--- config.mk ---
export PLATFORM = ihp-sg13g2
export DESIGN_NAME = pwm_multi_driver
export DESIGN_NICKNAME = d
export VERILOG_FILES = /design/src/rtl/pwm_multi_driver.sv
export SDC_FILE = /design/constraint.sdc
export NUM_CORES = 1
export LEC_CHECK = 0
export BUFFER_PORTS_ARGS = -buffer_cell sg13g2_buf_2
export CORE_MARGIN = 20
export CORE_UTILIZATION = 40
export CTS_CLUSTER_DIAMETER = 120
export DETAILED_ROUTE_END_ITERATION = 10
export GPL_TIMING_DRIVEN = 0
export PLACE_DENSITY = 0.67
export SKIP_LAST_GASP = 1
export SLEW_MARGIN = 20
export SYNTH_ARGS = -nofsm -noshare
export SYNTH_HDL_FRONTEND = slang
export SYNTH_SLANG_ARGS = --single-unit
--- constraint.sdc ---
create_clock -name clk -period 2.1 [get_ports clk]
set_input_delay 0.21 -clock clk [delete_from_list [all_inputs] [get_ports clk]]
set_output_delay 0.21 -clock clk [all_outputs]
set_load 0.01 [all_outputs]
--- src/rtl/pwm_multi_driver.sv ---
// pwm_multi_driver: multi-channel PWM generator with a shared prescaler and
// period counter, edge- or center-aligned counting, and double-buffered
// duty/period/mode registers that only change at a period boundary.
module pwm_multi_driver #(
  parameter int NUM_CH   = 4,
  parameter int WIDTH    = 8,
  parameter int PRESCALE = 100,
  parameter int CH_W     = (NUM_CH > 1) ? $clog2(NUM_CH) : 1
) (
  input  logic              clk,
  input  logic              reset_n,
  input  logic              cfg_we,
  input  logic [CH_W-1:0]   cfg_ch,
  input  logic [WIDTH-1:0]  cfg_duty,
  input  logic              period_we,
  input  logic [WIDTH-1:0]  period_value,
  input  logic              center_mode,
  input  logic [NUM_CH-1:0] ch_enable,
  output logic [NUM_CH-1:0] pwm_out,
  output logic              period_tick
);

  localparam int PS_W = (PRESCALE > 1) ? $clog2(PRESCALE) : 1;
  localparam logic [PS_W-1:0]  PS_LAST  = PS_W'(PRESCALE - 1);
  localparam logic [WIDTH-1:0] TOP_RST  = '1;
  localparam logic [WIDTH-1:0] DUTY_RST = WIDTH'(1) << (WIDTH - 1);

  typedef enum logic {
    DIR_UP   = 1'b0,
    DIR_DOWN = 1'b1
  } dir_e;

  logic [PS_W-1:0]   presc_q, presc_d;
  logic [WIDTH-1:0]  cnt_q, cnt_d;
  dir_e              dir_q, dir_d;
  logic [WIDTH-1:0]  top_pend_q, top_pend_d;
  logic [WIDTH-1:0]  top_act_q, top_act_d;
  logic              mode_pend_q, mode_pend_d;
  logic              mode_act_q, mode_act_d;
  logic [WIDTH-1:0]  duty_pend_q [NUM_CH];
  logic [WIDTH-1:0]  duty_pend_d [NUM_CH];
  logic [WIDTH-1:0]  duty_act_q  [NUM_CH];
  logic [WIDTH-1:0]  duty_act_d  [NUM_CH];
  logic [NUM_CH-1:0] pwm_q, pwm_d;
  logic              period_tick_q, period_tick_d;
  logic              tick;
  logic              boundary;

  // Prescaler: wraps after PRESCALE cycles; the wrap cycle is the tick.
  always_comb begin
    tick    = (presc_q == PS_LAST);
    presc_d = tick ? '0 : presc_q + PS_W'(1);
  end

  // Counter and direction: advance on tick, detect the boundary (next count is 0).
  always_comb begin
    cnt_d    = cnt_q;
    dir_d    = dir_q;
    boundary = 1'b0;
    if (tick) begin
      if (top_act_q == '0) begin
        boundary = 1'b1;
      end else if (!mode_act_q) begin
        if (cnt_q >= top_act_q) begin
          boundary = 1'b1;
        end else begin
          cnt_d = cnt_q + WIDTH'(1);
        end
      end else if (dir_q == DIR_UP) begin
        if (cnt_q >= top_act_q) begin
          dir_d = DIR_DOWN;
          cnt_d = top_act_q - WIDTH'(1);
          if (top_act_q == WIDTH'(1)) begin
            boundary = 1'b1;
          end
        end else begin
          cnt_d = cnt_q + WIDTH'(1);
        end
      end else begin
        if (cnt_q <= WIDTH'(1)) begin
          boundary = 1'b1;
        end else begin
          cnt_d = cnt_q - WIDTH'(1);
        end
      end
      if (boundary) begin
        cnt_d = '0;
        dir_d = DIR_UP;
      end
    end
  end

  // Pending/active buffers: writes land in pending, and a boundary copies the
  // pending value (including a write in that same cycle) into the active set.
  always_comb begin
    top_pend_d  = period_we ? period_value : top_pend_q;
    mode_pend_d = center_mode;
    top_act_d   = boundary ? top_pend_d : top_act_q;
    mode_act_d  = boundary ? mode_pend_d : mode_act_q;
    for (int i = 0; i < NUM_CH; i++) begin
      duty_pend_d[i] = (cfg_we && (cfg_ch == CH_W'(i))) ? cfg_duty : duty_pend_q[i];
      duty_act_d[i]  = boundary ? duty_pend_d[i] : duty_act_q[i];
    end
  end

  // Compare against the next counter/duty so outputs line up with period_tick.
  always_comb begin
    pwm_d = '0;
    for (int i = 0; i < NUM_CH; i++) begin
      pwm_d[i] = ch_enable[i] & (cnt_d < duty_act_d[i]);
    end
    period_tick_d = boundary;
  end

  // Timebase registers: prescaler, counter and direction.
  always_ff @(posedge clk or negedge reset_n) begin
    if (!reset_n) begin
      presc_q <= '0;
      cnt_q   <= '0;
      dir_q   <= DIR_UP;
    end else begin
      presc_q <= presc_d;
      cnt_q   <= cnt_d;
      dir_q   <= dir_d;
    end
  end

  // Configuration registers: pending and active copies of top, mode and duty.
  always_ff @(posedge clk or negedge reset_n) begin
    if (!reset_n) begin
      top_pend_q  <= TOP_RST;
      top_act_q   <= TOP_RST;
      mode_pend_q <= 1'b0;
      mode_act_q  <= 1'b0;
      for (int i = 0; i < NUM_CH; i++) begin
        duty_pend_q[i] <= DUTY_RST;
        duty_act_q[i]  <= DUTY_RST;
      end
    end else begin
      top_pend_q  <= top_pend_d;
      top_act_q   <= top_act_d;
      mode_pend_q <= mode_pend_d;
      mode_act_q  <= mode_act_d;
      for (int i = 0; i < NUM_CH; i++) begin
        duty_pend_q[i] <= duty_pend_d[i];
        duty_act_q[i]  <= duty_act_d[i];
      end
    end
  end

  // Output registers: PWM compare results and the boundary pulse.
  always_ff @(posedge clk or negedge reset_n) begin
    if (!reset_n) begin
      pwm_q         <= '0;
      period_tick_q <= 1'b0;
    end else begin
      pwm_q         <= pwm_d;
      period_tick_q <= period_tick_d;
    end
  end

  assign pwm_out     = pwm_q;
  assign period_tick = period_tick_q;

endmodule
==> results of run 1 <==
cells by family (layout without fill, tap and decap cells):
kind of cell              Yosys count  in the layout
DFF                               102            102
muxes                              64             64
buffers and inverters              87            285
and+or+nand+nor                   198            198
AOI/OAI and AO/OA                 133            133
xor gates and xnor gates           15             15
worst max-delay path, stage by stage, from the launching register on:
cell and delay, ns:
dfrbpq_2 0.20, buf_8 0.08, a22oi_1 0.12, and2_1 0.13, a21o_1 0.16, buf_8 0.10
buf_8 0.07, o21ai_1 0.11, nand3b_1 0.16, o21ai_1 0.14, buf_4 0.14, a21oi_2 0.06
or3_1 0.17, a21o_1 0.14, o21ai_1 0.09, a221oi_1 0.12, o21ai_1 0.12
routing by layer:
layer	routed length, µm	vias to the layer above
Metal1	-	2549
Metal4	1570	4
Metal2	11200	2397
Metal3	8980	263
Metal5	22	-
final cells by class:
type,count,area [µm²],share of cell area
Buffer,34,461,0.0354
Sequential cell,102,5020,0.386
Multi-Input combinational cell,410,4690,0.360
Inverter,42,252,0.0194
Clock inverter,10,54.4,0.00418
Timing Repair Buffer,182,1790,0.138
Clock buffer,17,749,0.0576
synth_stat cells, types with 4 or more instances:
cell,number,share of area
a21o_1,15,0.019
a21oi_1,44,0.039
a221oi_1,9,0.013
a22oi_1,14,0.015
and2_1,18,0.016
buf_1,19,0.013
buf_2,12,0.011
buf_4,10,0.014
buf_8,4,0.0092
dfrbpq_1,102,0.49
inv_1,39,0.021
mux2_1,63,0.11
nand2_1,39,0.028
nand2b_1,6,0.0053
nand3_1,18,0.016
nand3b_1,5,0.0062
nand4_1,11,0.012
nor2_1,48,0.034
nor2b_1,6,0.0053
nor3_1,14,0.012
nor4_1,6,0.0064
o21ai_1,49,0.043
or2_1,10,0.0089
or3_1,5,0.0062
xnor2_1,9,0.013
xor2_1,6,0.0085
report_power, final:
group          switching [mW]  internal, mW
clock network           0.585          1.15
registers              0.0228          2.76
logic                  0.0974        0.0919
total                   0.705          4.01
state kept, by name, summed over array words and instances (netlist names):
name         cells
duty_act_q      32
dir_q            1
top_pend_q       8
cnt_q            8
top_act_q        8
presc_q          7
pwm_out          4
duty_pend_q     32
period_tick      1
mode_act_q       1
stage by stage:
stage | total power [mW] | instance area, µm² | TNS [ns]
final | 4.71 | 13000 | -0.432
after detailed placement | 2.99 | 10800 | -20.86
after global routing | 4.84 | 13000 | -1.11
after CTS | 4.74 | 12600 | -0.0863
after global placement | 2.98 | 10500 | -1.54
after floorplan | 2.90 | 10200 | 0
layout by cell type (no fill, tap or decap), types with 10 or more instances in the layout:
cell type,instances
or2_1,10
buf_16,21
buf_2,58
a21oi_2,12
dfrbpq_2,13
and2_1,15
buf_1,124
nand2_2,10
a22oi_1,14
nor3_1,12
o21ai_1,49
nand3_1,18
buf_8,21
dfrbpq_1,89
nor2_1,41
inv_1,47
nand4_1,11
a21o_1,13
nand2_1,31
a21oi_1,34
mux2_1,63
timing repair:
action                                  CTS  global route
endpoints found under the setup margin   34            11
pin swaps                                55            33
setup buffers                            92            26
endpoints found under the hold margin     0             0
hold buffers                              0             0
gates resized for setup                  89            41
worst paths after layout:
kind,from,end,slack [ns],depth (start not counted)
max,cnt_q[6]$_DFF_PN0_,pwm_out[0]$_DFF_PN0_,-0.14,16
max reg2reg,cnt_q[6]$_DFF_PN0_,pwm_out[0]$_DFF_PN0_,-0.14,16
min reg2reg,presc_q[0]$_DFF_PN0_,presc_q[0]$_DFF_PN0_,0.28,1
max in group asynchronous,reset_n,top_act_q[4]$_DFFE_PN1P_,0.95,5
min in group asynchronous,reset_n,top_pend_q[2]$_DFF_PN1_,0.31,2
min,ch_enable[1],pwm_out[1]$_DFF_PN0_,0.07,3
==> results.sh, run 1 <==
export IMPL_place_gp_congestion=0.491
export IMPL_antenna_found_initial=0
export IMPL_grt_use_metal2=0.186
export IMPL_fin_crit_sh=1.07
export IMPL_firstDrtPassIters=5
export IMPL_fmax_mhz=447
export IMPL_clk_latency_ns=0.30
export IMPL_yosys_area_share_simple=0.173
export IMPL_synth_mux_area_frac=0.114
export IMPL_cts_inserted_buffers=17
export IMPL_status="finished with violations"
export IMPL_core_um2=24700
export IMPL_synthCells=599
export IMPL_start_util=0.414
export IMPL_finalCriticalPeriod_ns=2.24
export IMPL_io_buffers=30
export IMPL_initialDrtViolationCount=302
export IMPL_first_global_vias=5145
export IMPL_max_cap_violations=0
export IMPL_fin_ws_ns=-0.137
export IMPL_synth_comb_area_leader="simple AND/OR/NAND/NOR gates"
export IMPL_wl_per_cell_um=27.3
export IMPL_dp_cells=669
export IMPL_vias=5213
export IMPL_violations="max-fanout violations, negative setup slack"
export IMPL_path_clk_slew_ns=0.03
export IMPL_fin_util=0.527
export IMPL_cts_tree="done"
export IMPL_post_drt_via_cell_ratio=6.54
export IMPL_crit_fanout=5
export IMPL_ys_ff_latch=102
export IMPL_relSlewSlack=0.872
export IMPL_ys_flop_type="dfrbpq_1"
export IMPL_startpoint_type="flip-flop"
export IMPL_ios=32
export IMPL_grt_start_max_net_pins=17
export IMPL_syn_num_nets=626
export IMPL_crit_arrival_ns=2.40
export IMPL_tap_cells=0
export IMPL_power_density_nw_per_um2=362
export IMPL_die_height_um=200
export IMPL_worstSetupEndpointType="flip-flop"
export IMPL_synthXorXnorAreaFrac=0.0213
export IMPL_hold_slack_ns=0.0683
export IMPL_grt_pass1_wl_um=33600
export IMPL_metal4_usage=0.00358
export IMPL_post_dp_hpwl_um=14600
export IMPL_wl_um=21700
export IMPL_required_ns=2.26
export IMPL_hp_class="in2reg"
export IMPL_syn_area_um2=10200
export IMPL_synth_area_per_cell_um2=17.1
export IMPL_gr_total_overflow=0
export IMPL_drive_gt1_frac=0.220
export IMPL_hold_viol=0
export IMPL_slew_viol_final=0
export IMPL_synth_compound_area_frac=0.132
export IMPL_ys_seq_area_frac=0.488
export IMPL_layout_cells_non_filler=797
export IMPL_dieWidth_um=200
export IMPL_place_ws_ns=-1.06
export IMPL_tightest_slew_ns=0.321
export IMPL_yosysWarnings=1
export IMPL_p_leak_nw=832
export IMPL_antenna_cells=0
export IMPL_criticalPathCategory="reg2reg"
export IMPL_fill_cells=1339
export IMPL_metal3_usage=0.111
export IMPL_drc=0
export IMPL_antenna_left=0
export IMPL_fp_row_count=41
export IMPL_peakVddDrop_mv=13.2
export IMPL_finalSetupViolCount=4
export IMPL_busiest_layer="Metal2"
export IMPL_rsz0062_at_grt="true"
export IMPL_htreeDepth=4
export IMPL_grt_usage=0.0730
export IMPL_layout_nets=816
export IMPL_synth_distinct_cells=38
export IMPL_skew_ns=0.0105
export IMPL_cts_root_buf="buf_8"
export IMPL_fanout_violations=1
export IMPL_dieArea_um2=40000
export IMPL_area_growth_pct=27.3
export IMPL_clkSinkCount=102
export IMPL_cts_buffer_depth=2
No activity file was read; power rests on OpenSTA's default activity.
==> run 2: changes to the inputs <==
PLACE_DENSITY = 0.65   (was 0.67)
==> results.sh, run 2 (synthesized netlist as in run 1, its figures left out) <==
export IMPL_status="finished with violations"
export IMPL_violations="max-fanout violations, negative setup slack"
export IMPL_slew_viol_final=0
export IMPL_crit_end="pwm_out[0]$_DFF_PN0_"
export IMPL_clockPowerShare=0.369
export IMPL_max_cap_violations=0
export IMPL_fin_util=0.513
export IMPL_rr_worst_depth=16
export IMPL_area_growth_pct=23.9
export IMPL_core_um2=24700
export IMPL_grt_pass1_wl_um=32600
export IMPL_vias=4959
export IMPL_rsz0062_at_grt="true"
export IMPL_reg2reg_to="pwm_out[0]$_DFF_PN0_"
export IMPL_gr_total_overflow=0
export IMPL_startpoint_type="flip-flop"
export IMPL_place_ws_ns=-1.01
export IMPL_clk_latency_ns=0.30
export IMPL_clkSinkCount=102
export IMPL_grt_start_max_net_pins=17
export IMPL_criticalPathCategory="reg2reg"
export IMPL_fp_row_count=41
export IMPL_hold_viol=0
export IMPL_grt_usage=0.0704
export IMPL_antenna_left=0
export IMPL_startpoint="cnt_q[6]$_DFF_PN0_"
export IMPL_antenna_cells=0
export IMPL_skew_ns=0.00501
export IMPL_start_util=0.414
export IMPL_fanout_violations=1
export IMPL_tightest_slew_ns=0.301
export IMPL_crit_arrival_ns=2.39
export IMPL_worstSetupEndpointType="flip-flop"
export IMPL_fill_cells=1340
export IMPL_tns_ns=-0.361
export IMPL_drive_gt1_frac=0.205
export IMPL_wl_um=21000
export IMPL_fin_crit_sh=1.06
export IMPL_drc=0
export IMPL_ios=32
export IMPL_path_clk_slew_ns=0.03
export IMPL_crit_fanout=5
export IMPL_post_drt_via_cell_ratio=6.40
export IMPL_tap_cells=0
export IMPL_wl_per_cell_um=27.1
export IMPL_layout_nets=794
export IMPL_hp_class="in2reg"
export IMPL_initialDrtViolationCount=335
export IMPL_fin_ws_ns=-0.125
export IMPL_cts_buffer_depth=2
export IMPL_dieArea_um2=40000
export IMPL_cts_root_buf="buf_8"
export IMPL_first_global_vias=4980
export IMPL_finalSetupViolCount=4
export IMPL_intPower_mw=4.01
export IMPL_worst_r2r_startpoint="cnt_q[6]$_DFF_PN0_"
export IMPL_relSlewSlack=0.880
export IMPL_power_density_nw_per_um2=372
export IMPL_dieWidth_um=200
export IMPL_switchingPower_mw=0.706
export IMPL_firstDrtPassIters=5
export IMPL_p_leak_nw=848
export IMPL_hold_buffers=0
export IMPL_p_seq_frac=0.591
export IMPL_cts_inserted_buffers=17
export IMPL_power_mw=4.71
export IMPL_io_buffers=30
export IMPL_top_regs="duty_act_q (32), duty_pend_q (32)"
export IMPL_dp_cells=669
export IMPL_die_height_um=200
export IMPL_fmax_mhz=449
export IMPL_reg2reg_slack_ns=-0.13
export IMPL_final_common_cell="buf_1"
export IMPL_post_dp_hpwl_um=14600
export IMPL_peakVddDrop_mv=9.55
export IMPL_layout_cells_non_filler=775
export IMPL_power_frac_comb=0.041
export IMPL_required_ns=2.26
export IMPL_switching_share=0.150
export IMPL_htreeDepth=4
export IMPL_finalCriticalPeriod_ns=2.23
export IMPL_layout_common_cells="buf_1, dfrbpq_1, mux2_1"
export IMPL_antenna_found_initial=0
export IMPL_place_gp_congestion=0.496
export IMPL_cts_tree="done"
run 2: worst min path at each step:
stage | depth (start not counted) | startpoint | end | slack [ns]
floorplan | 2 | duty_pend_q[15]$_DFF_PN1_ | duty_pend_q[15]$_DFF_PN1_ | 0.27
global placement | 2 | duty_pend_q[7]$_DFF_PN1_ | duty_pend_q[7]$_DFF_PN1_ | 0.28
detailed placement | 2 | duty_pend_q[15]$_DFF_PN1_ | duty_pend_q[15]$_DFF_PN1_ | 0.29
CTS | 3 | ch_enable[2] | pwm_out[2]$_DFF_PN0_ | 0.05
global route | 3 | ch_enable[1] | pwm_out[1]$_DFF_PN0_ | 0.06
finish | 3 | ch_enable[2] | pwm_out[2]$_DFF_PN0_ | 0.07
run 2: layer usage:
layer	GRT usage	vias up	wire length (µm)
Metal5	0	-	8
Metal3	0.110	189	8970
Metal2	0.175	2270	10900
Metal1	-	2498	-
Metal4	0.00459	2	1140
run 2: critical path: stages (launching register included):
cell and delay, ns:
dfrbpq_2 0.19, buf_8 0.08, a22oi_1 0.17, nand3_1 0.19, a21oi_2 0.12, buf_8 0.10
buf_2 0.07, nor4_1 0.04, nand3b_1 0.15, o21ai_1 0.13, buf_2 0.15, a21oi_2 0.07
or3_1 0.17, a21o_1 0.13, o21ai_1 0.10, a221oi_1 0.11, o21ai_1 0.11
run 2: repair_timing:
action                                  CTS  global route
gates resized for setup                  81            28
pin swaps                                52            31
endpoints found under the setup margin   34            10
setup buffers                            65            30
run 2: area by class of cell:
cell class	count	area (µm²)	share of cell area
flip-flops and latches	102	5020	0.396
repair buffers	161	1560	0.123
multi-input cells	410	4670	0.368
inverters	42	259	0.0205
clock buffers	17	749	0.0591
clock inverters	10	54.4	0.00430
plain buffers	33	363	0.0286
run 2: through the flow:
step | hold slack (ns) | cell area (µm²)
3_5_place_dp | 0.290 | 10800
4_1_cts | 0.0535 | 12500
2_1_floorplan | 0.270 | 10200
3_3_place_gp | 0.282 | 10500
6_report | 0.0662 | 12700
5_1_grt | 0.0639 | 12700
run 2: power groups by stage:
stage          Sequential [mW]  Clock, mW  Combinational [mW]
6_report                  2.79       1.74               0.191
5_1_grt                   2.79       1.83               0.213
4_1_cts                   2.78       1.76               0.193
3_5_place_dp              2.81          0               0.187
3_3_place_gp              2.81          0               0.173
2_1_floorplan             2.80          0               0.104
==> run 3: changes to the inputs <==
PLACE_DENSITY = 0.59   (was 0.65)
==> results.sh, run 3 (synthesized netlist as in run 1, its figures left out) <==
export IMPL_final_area_um2=12800
export IMPL_fanout_violations=1
export IMPL_post_dp_hpwl_um=15000
export IMPL_core_um2=24700
export IMPL_fmax_mhz=445
export IMPL_hold_viol=0
export IMPL_tightest_slew_ns=0.309
export IMPL_finalCriticalPeriod_ns=2.25
export IMPL_cts_inserted_buffers=17
export IMPL_status="finished with violations"
export IMPL_place_gp_congestion=0.496
export IMPL_clk_latency_ns=0.30
export IMPL_fin_crit_sh=1.07
export IMPL_vias=5037
export IMPL_criticalPathCategory="reg2reg"
export IMPL_drc=0
export IMPL_place_area_um2=10800
export IMPL_die_height_um=200
export IMPL_fin_ws_ns=-0.146
export IMPL_hold_buffers=0
export IMPL_finalSetupViolCount=5
export IMPL_gr_total_overflow=0
export IMPL_top_regs="duty_act_q (32), duty_pend_q (32)"
export IMPL_fp_row_count=41
export IMPL_regArea_um2=5020
export IMPL_crit_buf_inv=5
export IMPL_crit_fanout=5
export IMPL_multi_input_area_um2=4700
export IMPL_grt_pass1_wl_um=33500
export IMPL_startpoint_type="flip-flop"
export IMPL_post_drt_via_cell_ratio=6.49
export IMPL_dieArea_um2=40000
export IMPL_htreeDepth=4
export IMPL_cts_tree="done"
export IMPL_layout_common_cells="buf_1, dfrbpq_1, mux2_1"
export IMPL_required_ns=2.27
export IMPL_drive_gt1_frac=0.222
export IMPL_final_common_cell="buf_1"
export IMPL_power_mw=4.71
export IMPL_antenna_found_initial=0
export IMPL_antenna_left=0
export IMPL_firstDrtPassIters=4
export IMPL_rsz0062_at_grt="true"
export IMPL_crit_path_top_delay_cell="dfrbpq_2"
export IMPL_path_common_cell="o21ai_1"
export IMPL_skew_ns=0.00410
export IMPL_dieWidth_um=200
export IMPL_wl_per_cell_um=27.8
export IMPL_crit_arrival_ns=2.42
export IMPL_start_util=0.414
export IMPL_path_delay_family="compound AO/OA/AOI/OAI gates"
export IMPL_relSlewSlack=0.877
export IMPL_slowest_delay_ns=0.19
export IMPL_initialDrtViolationCount=275
export IMPL_ios=32
export IMPL_grt_usage=0.0725
export IMPL_antenna_cells=0
export IMPL_tns_ns=-0.576
export IMPL_io_buffers=30
export IMPL_grt_start_max_net_pins=17
export IMPL_fill_cells=1358
export IMPL_cts_root_buf="buf_8"
export IMPL_tap_cells=0
export IMPL_p_leak_nw=837
export IMPL_area_growth_pct=25.4
export IMPL_clkSinkCount=102
export IMPL_violations="max-fanout violations, negative setup slack"
export IMPL_hp_class="in2reg"
export IMPL_slew_viol_final=0
export IMPL_peakVddDrop_mv=5.93
export IMPL_worstSetupEndpointType="flip-flop"
export IMPL_max_cap_violations=0
export IMPL_path_clk_slew_ns=0.03
export IMPL_first_global_vias=5045
export IMPL_cts_buffer_depth=2
export IMPL_wl_um=21500
export IMPL_layout_nets=795
export IMPL_power_density_nw_per_um2=367
export IMPL_crit_chain="buf_8 -> a22oi_1 -> nand3_1 -> buf_1 -> a21o_2 -> nand4_1 -> buf_2 -> buf_8 -> a21o_1 -> buf_1 -> nand4_1 -> o21ai_1 -> o21ai_1 -> a221oi_1 -> nand2b_1 -> o21ai_1 -> a21oi_1"
## run 3: changes by cell type in the layout (fill, tap and decap cells not counted), sizes merged
cell and delta:
buf +1
## run 3: cell type report
type / count / area share
clock buffer: 17 / 0.0584
buffer: 36 / 0.0345
clock inverter: 10 / 0.00424
inverter: 42 / 0.0202
multi-input combinational: 410 / 0.366
timing repair buffer: 159 / 0.126
sequential: 102 / 0.391
## run 3: worst reg2reg max path, stage delays in order, from the launching register on
cell and delay, ns:
dfrbpq_2 0.19, buf_8 0.08, a22oi_1 0.13, nand3_1 0.17, buf_1 0.10, a21o_2 0.16
nand4_1 0.07, buf_2 0.11, buf_8 0.08, a21o_1 0.13, buf_1 0.08, nand4_1 0.14
o21ai_1 0.11, o21ai_1 0.11, a221oi_1 0.17, nand2b_1 0.11, o21ai_1 0.09, a21oi_1 0.09
## run 3: timing repair
| item | in CTS | in global routing |
|---|---|---|
| cloned | 0 | 0 |
| endpoints found under the setup margin | 36 | 11 |
| setup buffers | 77 | 22 |
| gates resized for setup | 80 | 42 |
| pin swaps | 49 | 40 |
## run 3: final timing paths
| kind | from | endpoint | cells past startpoint | slack (ns) |
|---|---|---|---|---|
| min | ch_enable[2] | pwm_out[2]$_DFF_PN0_ | 3 | 0.06 |
| min reg2reg | presc_q[0]$_DFF_PN0_ | presc_q[0]$_DFF_PN0_ | 1 | 0.28 |
| max | cnt_q[6]$_DFF_PN0_ | pwm_out[1]$_DFF_PN0_ | 17 | -0.15 |
| max in group asynchronous | reset_n | top_act_q[7]$_DFFE_PN1P_ | 5 | 1.02 |
| max reg2reg | cnt_q[6]$_DFF_PN0_ | pwm_out[1]$_DFF_PN0_ | 17 | -0.15 |
| min in group asynchronous | reset_n | presc_q[4]$_DFF_PN0_ | 2 | 0.27 |
## run 3: stage by stage
stage               setup slack, ns  utilization  instances  hold WS [ns]
floorplan                     0.160            -        599         0.270
global placement             -0.286        0.425        629         0.283
detailed placement            -1.08        0.437        669         0.294
CTS                          -0.127        0.503        762        0.0427
global route                 -0.322        0.520        776        0.0379
finish                       -0.146        0.520        776        0.0586
## run 3: report_power, final
part | internal (mW) | switching, mW
Sequential | 2.76 | 0.0232
Combinational | 0.0915 | 0.0967
Clock | 1.15 | 0.583
Total | 4.01 | 0.703
## run 3: per-layer routing
metal / global-route usage / up-vias / wire (µm)
Metal1: - / 2507 / -
Metal2: 0.179 / 2340 / 11000
Metal3: 0.114 / 181 / 9260
Metal4: 0.00515 / 9 / 1180
Metal5: 0 / - / 79
